$ cat config.mk
export PLATFORM = asap7
export DESIGN_NAME = pc_fetch_unit_flat
export DESIGN_NICKNAME = d
export VERILOG_FILES = /design/src/rtl/pc_fetch_unit_if.sv /design/src/rtl/pc_fetch_unit.sv /design/src/flat_wrapper.sv
export SDC_FILE = /design/constraint.sdc
export NUM_CORES = 1
export LEC_CHECK = 0
export BUFFER_PORTS_ARGS = -buffer_cell BUFx2_ASAP7_75t_R
export CAP_MARGIN = 20
export CORE_AREA = 1.5 1.5 11 13.5
export CORNER = TC
export DETAILED_ROUTE_END_ITERATION = 7
export DIE_AREA = 0 0 12.5 15
export PLACE_DENSITY = 0.76
export SYNTH_ARGS = -nofsm -noshare
export SYNTH_HDL_FRONTEND = slang
export SYNTH_SLANG_ARGS = --single-unit
export TNS_END_PERCENT = 20
$ cat constraint.sdc
# times in ps, capacitances in fF
create_clock -name clk -period 375 [get_ports clk]
set_clock_uncertainty 5 [all_clocks]
set_input_delay 75 -clock clk [delete_from_list [all_inputs] [get_ports clk]]
set_output_delay 75 -clock clk [all_outputs]
set_load 1 [all_outputs]
$ cat src/rtl/pc_fetch_unit_if.sv
// CU-facing bundle for the PC/fetch stage: CU strobes, the CODE bus and the fetch registers.
// The master side (CU/memory) drives the strobes and data; the slave side (fetch unit) drives the registers.
interface pc_fetch_unit_if #(
  parameter int unsigned ADDR_W = 16
);
  logic              Phase;
  logic [2:0]        PC_CON;
  logic              IR_en;
  logic              rel_en;
  logic              ALE;
  logic [ADDR_W-1:0] jmp_addr;
  logic [7:0]        code_data;
  logic [ADDR_W-1:0] code_addr;
  logic [ADDR_W-1:0] PC;
  logic [7:0]        IR;
  logic [7:0]        rel;

  modport master (
    output Phase, PC_CON, IR_en, rel_en, ALE, jmp_addr, code_data,
    input  code_addr, PC, IR, rel
  );

  modport slave (
    input  Phase, PC_CON, IR_en, rel_en, ALE, jmp_addr, code_data,
    output code_addr, PC, IR, rel
  );
endinterface

$ cat src/rtl/pc_fetch_unit.sv
// Program counter, IR and rel registers behind the control unit, plus the ALE-driven CODE address latch.
// Every output is a register; PC/IR/rel move only on Phase2 edges, the ALE latch runs on every edge.
module pc_fetch_unit #(
  parameter int unsigned      ADDR_W   = 16,
  parameter logic [ADDR_W-1:0] RESET_PC = '0,
  parameter logic [7:0]        IR_RESET = 8'h00
) (
  input  logic           clk,
  input  logic           reset,
  pc_fetch_unit_if.slave bus
);

  localparam int unsigned BYTE_W = 8;
  localparam int unsigned EXT_W  = ADDR_W - BYTE_W;

  typedef enum logic {
    ALE_IDLE = 1'b0,
    ALE_HIGH = 1'b1
  } ale_state_e;

  ale_state_e        r_ale_q;
  ale_state_e        w_ale_next;
  logic              w_capture;

  logic              r_rst_done;
  logic [ADDR_W-1:0] r_pc;
  logic [ADDR_W-1:0] r_code_addr;
  logic [BYTE_W-1:0] r_ir;
  logic [BYTE_W-1:0] r_rel;

  logic              w_upd;
  logic              w_pc_en;
  logic              w_jump;
  logic              w_add_rel;
  logic [ADDR_W-1:0] w_rel_sext;
  logic [ADDR_W-1:0] w_pc_next;

  assign w_pc_en    = bus.PC_CON[2];
  assign w_jump     = bus.PC_CON[1];
  assign w_add_rel  = bus.PC_CON[0];
  // First edge after reset release is never an update edge.
  assign w_upd      = bus.Phase & r_rst_done;
  assign w_rel_sext = {{EXT_W{r_rel[BYTE_W-1]}}, r_rel};

  // PC next-state, first match wins; relative jumps use the pre-edge rel.
  always_comb begin
    w_pc_next = r_pc;
    if (w_jump && w_add_rel) begin
      w_pc_next = r_pc + ADDR_W'(w_pc_en) + w_rel_sext;
    end else if (w_jump) begin
      w_pc_next = bus.jmp_addr;
    end else if (w_pc_en) begin
      w_pc_next = r_pc + ADDR_W'(1);
    end
  end

  // ALE edge detector state register.
  always_ff @(posedge clk or negedge reset) begin
    if (!reset) begin
      r_ale_q <= ALE_IDLE;
    end else begin
      r_ale_q <= w_ale_next;
    end
  end

  // ALE next-state; a capture is requested only on the high-to-low transition.
  always_comb begin
    w_ale_next = r_ale_q;
    w_capture  = 1'b0;
    case (r_ale_q)
      ALE_IDLE: begin
        if (bus.ALE) begin
          w_ale_next = ALE_HIGH;
        end
      end
      ALE_HIGH: begin
        if (!bus.ALE) begin
          w_ale_next = ALE_IDLE;
          w_capture  = 1'b1;
        end
      end
      default: begin
        w_ale_next = ALE_IDLE;
      end
    endcase
  end

  always_ff @(posedge clk or negedge reset) begin
    if (!reset) begin
      r_rst_done  <= 1'b0;
      r_pc        <= RESET_PC;
      r_code_addr <= RESET_PC;
      r_ir        <= IR_RESET;
      r_rel       <= '0;
    end else begin
      r_rst_done <= 1'b1;
      if (w_upd) begin
        r_pc <= w_pc_next;
        if (bus.IR_en) begin
          r_ir <= bus.code_data;
        end
        if (bus.rel_en) begin
          r_rel <= bus.code_data;
        end
      end
      // Latch the PC as it stood before this edge's update.
      if (w_capture) begin
        r_code_addr <= r_pc;
      end
    end
  end

  assign bus.PC        = r_pc;
  assign bus.code_addr = r_code_addr;
  assign bus.IR        = r_ir;
  assign bus.rel       = r_rel;

endmodule

$ cat src/flat_wrapper.sv
// flat-port wrapper written by rule: the top's interface ports become plain ports
module pc_fetch_unit_flat 
#(
  parameter int unsigned      ADDR_W   = 16,
  parameter logic [ADDR_W-1:0] RESET_PC = '0,
  parameter logic [7:0]        IR_RESET = 8'h00
)
  (clk, reset, bus_Phase, bus_PC_CON, bus_IR_en, bus_rel_en, bus_ALE, bus_jmp_addr, bus_code_data, bus_code_addr, bus_PC, bus_IR, bus_rel);
  pc_fetch_unit_if #(.ADDR_W(ADDR_W)) bus_i ();
  input  logic clk;
  input  logic reset;
  input wire logic [$bits(bus_i.Phase)-1:0] bus_Phase;
  input wire logic [$bits(bus_i.PC_CON)-1:0] bus_PC_CON;
  input wire logic [$bits(bus_i.IR_en)-1:0] bus_IR_en;
  input wire logic [$bits(bus_i.rel_en)-1:0] bus_rel_en;
  input wire logic [$bits(bus_i.ALE)-1:0] bus_ALE;
  input wire logic [$bits(bus_i.jmp_addr)-1:0] bus_jmp_addr;
  input wire logic [$bits(bus_i.code_data)-1:0] bus_code_data;
  output wire logic [$bits(bus_i.code_addr)-1:0] bus_code_addr;
  output wire logic [$bits(bus_i.PC)-1:0] bus_PC;
  output wire logic [$bits(bus_i.IR)-1:0] bus_IR;
  output wire logic [$bits(bus_i.rel)-1:0] bus_rel;
  assign bus_i.Phase = bus_Phase;
  assign bus_i.PC_CON = bus_PC_CON;
  assign bus_i.IR_en = bus_IR_en;
  assign bus_i.rel_en = bus_rel_en;
  assign bus_i.ALE = bus_ALE;
  assign bus_i.jmp_addr = bus_jmp_addr;
  assign bus_i.code_data = bus_code_data;
  assign bus_code_addr = bus_i.code_addr;
  assign bus_PC = bus_i.PC;
  assign bus_IR = bus_i.IR;
  assign bus_rel = bus_i.rel;
  pc_fetch_unit #(.ADDR_W(ADDR_W), .RESET_PC(RESET_PC), .IR_RESET(IR_RESET)) u_core (.clk(clk), .reset(reset), .bus(bus_i));
endmodule
Word level (Yosys, flattened, before mapping)
Cells that the tools add are included.
{"block": "word_totals", "ff_bits": 50, "latchBits": 0, "mem_bits_rw": 0, "romBits": 0, "in_bits": 33, "output_inout_bits": 48, "wordCells": 21, "memories": 0}
{"block": "classes", "n_addsub": 3, "multipliers": 0, "div_mod_pow": 0, "order_cmp": 0, "eq_ne": 0, "n_shift": 0, "n_mux": 6, "n_bitwise": 1, "n_reduce_logical": 5}
{"cell": "16-bit two-way mux", "count": 3}
{"cell": "16-bit by 1-bit adder with 16-bit output", "count": 1}
{"cell": "16-bit by 1-bit adder with 16-bit output, second input constant", "count": 1}
{"cell": "16-bit adder", "count": 1}
{"cell": "2-bit AND reduction", "count": 3}
{"cell": "1-bit two-way mux", "count": 3}
{"cell": "3-bit nonzero test", "count": 1}
{"cell": "1-bit bitwise AND", "count": 1}
{"cell": "1-bit logical AND", "count": 1}

Logic depth before layout (Yosys ltp)
Gate-level depths: netlist of run 1.
{"block": "logic_depth", "depth_word": 4, "mapped_depth": 11, "depth_no_buf": 11}

Least setup slack after synthesis of run 1
OpenSTA, ideal clock, no wires.
{"block": "synth_path", "kind": "register -> register", "from": "register u_core.r_pc[0] (netlist: u_core.bus.PC[0])", "to": "register u_core.r_pc[14] (netlist: u_core.bus.PC[14])", "setup_ps": 26.6, "t_arrival_ps": 389.7, "t_required_ps": 343.4, "path_slack_ps": -46.2, "stages_incl_launch_ff": 12, "n_path_buf": 0, "synth_period_minus_slack_ps": 421.2, "cell_sequence": "DFFASRHQNx1 -> INVx1 -> FAx1 -> INVx1 -> FAx1 -> MAJx2 -> MAJx2 -> OA31x2 -> OA21x2 -> AO22x1 -> OA211x2 -> AOI211x1"}
{"block": "synth_between", "elab_chain_cells": 4, "word_cells_on_any_way": 6, "classes_between": "add/sub (3); mux (3)"}
{"element": "start, declared", "line_no": "pc_fetch_unit.sv:26", "rtl": "logic [ADDR_W-1:0] r_pc;"}
{"element": "start signal, assigned", "line_no": "pc_fetch_unit.sv:98", "rtl": "r_pc <= w_pc_next;"}
{"element": "parallel branches: the longest is 3 deep, another holds 16-bit by 1-bit adder with 16-bit output"}
{"element": "16-bit two-way mux (*)", "line_no": "pc_fetch_unit.sv:48", "rtl": "if (w_jump && w_add_rel) begin"}
Mark *: on every way between the ends. The select of a mux whose other input is x is not followed.
A chain may end at the register's enable or synchronous reset.

Worst setup path in the final report of run 1
{"block": "layout_path", "from": "register u_core.r_pc[0] (netlist: u_core.bus.PC[0])", "to": "register u_core.r_pc[10] (netlist: u_core.bus.PC[10])"}
The elaborated chain is that of the path after synthesis.

==> results of run 1 <==
## report_power, final
part / switching, mW / internal, mW
clock network: 0.0570 / 0.0293
logic: 0.208 / 0.222
registers: 0.0282 / 0.191
total: 0.293 / 0.443
## path summary, 6_finish.rpt
| kind | from | to | slack, ps |
|---|---|---|---|
| max | u_core.bus.PC[0]$_DFFE_PN0P_ | u_core.bus.PC[10]$_DFFE_PN0P_ | -10 |
| min | bus_ALE | u_core.r_ale_q$_DFF_PN0_ | 8 |
| max reg2reg | u_core.bus.PC[0]$_DFFE_PN0P_ | u_core.bus.PC[10]$_DFFE_PN0P_ | -10 |
| min reg2reg | u_core.bus.code_addr[3]$_DFFE_PN0P_ | u_core.bus.code_addr[3]$_DFFE_PN0P_ | 65 |
| max in group asynchronous | reset | u_core.bus.PC[7]$_DFFE_PN0P_ | 273 |
| min in group asynchronous | reset | u_core.bus.code_addr[0]$_DFFE_PN0P_ | 42 |
## per-stage QoR
stage                     hold WS [ps]  utilization (%)
after floorplan                   48.8                -
after global placement            67.3             58.9
after detailed placement          67.4             58.9
after CTS                         8.18             59.9
after global routing              5.68             60.0
final                             8.11             60.0
## timing repair
action                                  in CTS  in global routing
endpoints found under the setup margin       5                  8
resized for setup                            2                  0
pin swaps                                    0                  4
setup buffers                                1                  1
cloned                                       0                  0
## cell families (layout without fill, tap and decap cells)
| kind of cell | Yosys count | in the layout |
|---|---|---|
| fa+ha+maj | 10 | 10 |
| xor+xnor | 22 | 22 |
| simple gates | 133 | 133 |
| other cells | 1 | 51 |
| buf+inv | 89 | 187 |
| compound gates | 119 | 119 |
| flops | 50 | 50 |
## cell usage in the layout (no fill, tap or decap), drive strengths merged, types with 15 or more instances in the layout
master,n
AO21,34
INV,58
NOR2,25
DFFASRHQN,50
TIEHI,51
AND3,18
NAND2,31
XNOR2,16
BUF,128
OR3,15
OA21,34
OR2,15
## flip-flops by register name, indices dropped and copies added (netlist names)
register / count
u_core.bus.code_addr: 16
u_core.bus.rel: 8
u_core.r_ale_q: 1
u_core.bus.IR: 8
u_core.r_rst_done: 1
u_core.bus.PC: 16
## layer usage
| metal | track usage [%] | vias to the layer above | wire [microns] |
|---|---|---|---|
| M1 | - | 1670 | - |
| M2 | 17.3 | 2357 | 430 |
| M3 | 17.2 | 277 | 640 |
| M4 | 2.40 | 52 | 128 |
| M5 | 2.84 | 0 | 61 |
| M6 | 0 | 0 | 0 |
| M7 | 0 | - | 0 |
## final cells by class
class | count | area (sq um)
fillers | 624 | 44.9
well taps | 88 | 2.57
clock inverters | 3 | 0.510
flip-flops and latches | 50 | 19.0
tie cells | 51 | 2.23
multi-input cells | 284 | 30.5
clock buffers | 5 | 0.510
inverters | 56 | 2.48
repair buffers | 123 | 9.59
## worst reg2reg max path: stages, from the launching register on
cell and delay (ps):
DFFASRHQNx1 68, INVx2 15, FAx1 29, INVx1 21
FAx1 33, MAJx2 32, MAJx2 26, OA31x2 35
OA21x2 28, XNOR2x2 38, AO21x1 23, AOI22x1 15
==> impl_metrics.py, run 1 <==
metrics = {
    "status": {
        "outcome": "finished, violations left",
        "violations": "negative setup slack",
    },
    "timing": {
        "slew_violations": 0,
        "setup_violations": 6,
        "finalHoldViolations": 0,
        "rsz0062_at_grt": "yes",
        "setup_tns_ps": -38.3,
        "relSlewSlack_pct": 28.7,
        "worst_pin_slew_ps": 228,
        "max_freq_mhz": 2600,
        "period_share_pct": 103,
        "setup_ws_ps": -10.3,
        "min_period_ps": 385,
    },
    "logic_synthesis": {
        "syn_area_per_cell_sq_um": 0.129,
        "synth_area_sq_um": 54.5,
        "synth_top_cells_by_area": "DFFASRHQNx1 35%, OA21x2 6.4%, AO21x1 5.5%, NAND2x1 5.0%, XNOR2x2 4.7%",
        "async_flop_share_pct": 100,
        "yosys.area.top_type": "DFFASRHQNx1",
        "synth_seq_cells": 50,
        "yosysTopAreaCellShare_pct": 34.8,
        "ys_types": 37,
        "yosys_warnings": 1,
        "synth_comb_area_leader": "compound AO/OA/AOI/OAI gates",
        "yosys.area_share.simple_pct": 22.3,
        "ys.flop_type": "DFFASRHQNx1",
        "synthTopCellsByCount": "56 x INVx1, 50 x DFFASRHQNx1, 34 x AO21x1, 34 x OA21x2, 31 x NAND2x1",
        "yosysMostFrequentCell": "INVx1",
        "synth_compound_area_share_pct": 24.4,
        "synth_fa_ha_area_share_pct": 2.67,
        "netlist_instances": 424,
        "yosysSeqAreaShare_pct": 34.8,
        "synth_xor_xnor_area_share_pct": 6.47,
    },
    "drt": {
        "routed_wl_microns": 1260,
        "drt-initial-drc-count": 44,
        "drtAntennaViolNets": 0,
        "wl_per_cell_microns": 1.91,
        "firstDrtPassIters": 4,
        "num_vias": 4356,
        "drc": 0,
        "via_per_inst": 6.60,
    },
    "clock_network": {
        "ctsHoldBuffers": 0,
        "clockBufferDepth": 2,
        "insertion_delay_ps": 62,
        "cts.sinks": 50,
        "path_clk_slew_ps": 32,
        "cts_buffers": 5,
        "cts_root_buf": "BUFx4",
        "ctsHtreeMaxLevel": 2,
        "cts_tree": "built",
    },
    "global_routing": {
        "grt_max_degree": 51,
        "gr-usage-all-layers_pct": 8.20,
        "grt_pass1_wl_microns": 2000,
        "grt_overflow_total": 0,
        "grt_pass1_vias": 4107,
    },
    "die": {
        "rows": 44,
        "dieArea_sq_um": 188,
        "die_h_microns": 15,
        "core_sq_um": 112,
        "num_io_pins": 81,
        "die_width_microns": 12.5,
        "start_util_pct": 48.6,
    },
    "pwr": {
        "finalPower_uw": 736,
        "vdd_drop_max_uv": 3130,
        "p_leak_nw": 46.6,
        "power.density_mw_per_mm2": 10900,
    },
    "setup_path": {
        "cp_slowest_cell": "DFFASRHQNx1",
        "cp_num_cells": 11,
        "cp.arrival_ps": 423,
        "cp_slowest_stage_delay_ps": 68,
        "criticalPathCategory": "flip-flop to flip-flop",
        "path_buf_inv": 2,
        "crit_path_start_kind": "flip-flop",
        "cp.required_ps": 412,
        "cp_top_family": "adder cells",
        "cp_cell_sequence": "INVx2 -> FAx1 -> INVx1 -> FAx1 -> MAJx2 -> MAJx2 -> OA31x2 -> OA21x2 -> XNOR2x2 -> AO21x1 -> AOI22x1",
        "worst-path-max-fanout": 3,
        "critPathCaptureType": "flip-flop",
        "reg2reg_depth": 11,
    },
    "placed_design": {
        "dp_hpwl_microns": 1000,
        "place_inst": 650,
        "place_area_sq_um": 66.1,
        "port_buffers": 80,
        "place.gp.congestion": 0.589,
        "post-place-ws_ps": -26.5,
    },
    "final_layout": {
        "fin_cells": 660,
        "drive_above_1_share_pct": 40.9,
        "fin_area_sq_um": 67.3,
        "nNetsFinal": 606,
        "n_antenna_cell": 0,
        "syn_to_final_growth_pct": 23.5,
    },
    "min_path": {
        "holdCritPathClass": "input pin to flip-flop",
        "hold_path_depth": 1,
    },
    "flow_run": {
        "drv_cap": 0,
    },
}
(Power assumes the default switching activity.)
==> inputs of run 2 (changes only) <==
==> constraint.sdc (replaced) <==
# times in ps, capacitances in fF
create_clock -name clk -period 375 [get_ports clk]
set_clock_uncertainty 5 [all_clocks]
set_input_delay 56.25 -clock clk [delete_from_list [all_inputs] [get_ports clk]]
set_output_delay 56.25 -clock clk [all_outputs]
set_load 1 [all_outputs]
==> run 2 against run 1 <==
Compared with the run above:
- clock power about the same
- first-iteration DRC count up 50%
- the flow still finishes with violations (negative setup slack)
- largest cell class unchanged
- final cell count decreased by 0.15%
- hold slack got worse by 1.1 ps
- register-to-register slack got worse by 2 ps
- core utilization fell by 0.10 points
- sequential share of layout area hardly changed
==> impl_metrics.py, run 2 (same netlist as run 1, synthesis figures left out) <==
metrics = {
    "die": {
        "start_util_pct": 48.6,
        "die_width_microns": 12.5,
        "die_h_microns": 15,
        "core_sq_um": 112,
        "dieArea_sq_um": 188,
        "rows": 44,
        "num_io_pins": 81,
    },
    "pwr": {
        "p_comb_share_pct": 58.6,
        "p_leak_nw": 46.3,
        "p_sw_uw": 293,
        "pwr-share-clk_pct": 11.7,
        "power.density_mw_per_mm2": 10900,
        "p_int_uw": 442,
        "p_sw_share_pct": 39.8,
        "pwr-share-seq_pct": 29.7,
        "vdd_drop_max_uv": 3570,
    },
    "timing": {
        "relSlewSlack_pct": 32.5,
        "min_period_ps": 387,
        "worst_pin_slew_ps": 216,
        "whs_ps": 6.98,
        "period_share_pct": 103,
        "setup_ws_ps": -12.0,
        "max_freq_mhz": 2580,
        "finalHoldViolations": 0,
        "setup_violations": 4,
        "slew_violations": 0,
        "setup_tns_ps": -24.3,
        "rsz0062_at_grt": "yes",
    },
    "setup_path": {
        "r2r-end": "u_core.bus.PC[10]$_DFFE_PN0P_",
        "cp_slowest_cell": "DFFASRHQNx1",
        "reg2reg_slack_ps": -12,
        "crit_start": "u_core.bus.rel[0]$_DFFE_PN0P_",
        "cp.required_ps": 411,
        "setup.worst_path.end": "u_core.bus.PC[10]$_DFFE_PN0P_",
        "cp_top_family": "adder cells",
        "path_buf_inv": 2,
        "cp_slowest_stage_delay_ps": 68,
        "crit_path_start_kind": "flip-flop",
        "reg2reg_depth": 11,
        "cp.arrival_ps": 423,
        "critPathCaptureType": "flip-flop",
        "cp_num_cells": 11,
        "worst-path-max-fanout": 3,
        "cp_cell_sequence": "INVx2 -> FAx1 -> INVx1 -> FAx1 -> MAJx2 -> MAJx2 -> OA31x2 -> OA21x2 -> XNOR2x2 -> AO21x1 -> AOI22x1",
        "criticalPathCategory": "flip-flop to flip-flop",
        "r2r-start": "u_core.bus.rel[0]$_DFFE_PN0P_",
    },
    "final_layout": {
        "drive_above_1_share_pct": 40.8,
        "final_cell_mix": "81 x BUFx2, 54 x INVx1, 51 x TIEHIx1",
        "n_antenna_cell": 0,
        "nNetsFinal": 605,
        "syn_to_final_growth_pct": 23.3,
        "final_common_cell": "BUFx2",
        "final_core_util_pct": 59.9,
    },
    "global_routing": {
        "grt_pass1_wl_microns": 1970,
        "gr-usage-all-layers_pct": 8.04,
        "grt_overflow_total": 0,
        "grt_max_degree": 51,
        "grt_pass1_vias": 4092,
    },
    "drt": {
        "wl_m3_microns": 623,
        "num_vias": 4428,
        "drtAntennaViolNets": 0,
        "wl_per_cell_microns": 1.88,
        "drt-initial-drc-count": 66,
        "wl_m2_microns": 417,
        "firstDrtPassIters": 4,
        "via_per_inst": 6.72,
        "drc": 0,
        "routed_wl_microns": 1240,
        "wl_m4_microns": 132,
    },
    "status": {
        "violations": "negative setup slack",
        "outcome": "finished, violations left",
    },
    "clock_network": {
        "cts.sinks": 50,
        "insertion_delay_ps": 60,
        "cts_buffers": 5,
        "ctsHtreeMaxLevel": 2,
        "cts_tree": "built",
        "cts_root_buf": "BUFx4",
        "path_clk_slew_ps": 31,
        "clockBufferDepth": 2,
    },
    "flow_run": {
        "drv_cap": 0,
    },
    "placed_design": {
        "place.gp.congestion": 0.566,
        "port_buffers": 80,
        "dp_hpwl_microns": 985,
    },
    "min_path": {
        "holdCritPathClass": "input pin to flip-flop",
    },
}
## run 2: area by class of cell
cell class                      instances  area, sq um
Clock buffer                            5        0.510
Clock inverter                          3        0.496
Fill cell                             615         45.1
Inverter                               56         2.48
Multi-Input combinational cell        284         30.5
Sequential cell                        50         19.0
Tap cell                               88         2.57
Tie cell                               51         2.23
Timing Repair Buffer                  122         9.49
## run 2: worst min path at each step
stage | startpoint | end | slack (ps) | cells past startpoint
floorplan | reset | u_core.bus.IR[0]$_DFFE_PN0P_ | 30 | 0
global placement | bus_ALE | u_core.r_ale_q$_DFF_PN0_ | 59 | 1
detailed placement | bus_ALE | u_core.r_ale_q$_DFF_PN0_ | 59 | 1
CTS | bus_ALE | u_core.r_ale_q$_DFF_PN0_ | 6 | 2
global route | bus_ALE | u_core.r_ale_q$_DFF_PN0_ | 4 | 2
finish | bus_ALE | u_core.r_ale_q$_DFF_PN0_ | 7 | 2
## run 2: per-stage QoR
stage | worst slack, ps | power, mW | area [sq um] | cells
2_1_floorplan | -28.9 | 0.548 | 56.7 | 474
3_3_place_gp | -10.4 | 0.643 | 65.8 | 646
3_5_place_dp | -16.9 | 0.648 | 65.8 | 646
4_1_cts | -10.4 | 0.734 | 67.0 | 657
5_1_grt | -19.3 | 0.763 | 67.2 | 659
6_report | -12.0 | 0.735 | 67.2 | 659
## run 2: what timing repair did
action | 4_1_cts | 5_1_grt
hold buffers | 1 | 0
gates resized for setup | 1 | 1
endpoints found under the hold margin | 1 | 0
endpoints found under the setup margin | 4 | 7
pin swaps | 2 | 2
setup buffers | 2 | 2
## run 2: power by group through the flow
stage,Clock [mW],Sequential (mW),Combinational [mW]
floorplan,0,0.217,0.331
global placement,0,0.222,0.421
detailed placement,0,0.223,0.425
CTS,0.0871,0.218,0.429
global route,0.0918,0.221,0.451
finish,0.0861,0.218,0.431
## run 2: metal layers
layer	vias up	global-route usage, %	part of all wire (%)
M3	302	16.4	50
M4	65	2.57	11
M1	1668	-	-
M6	0	0	0
M7	-	0	0
M5	0	2.99	5.5
M2	2393	17.2	34
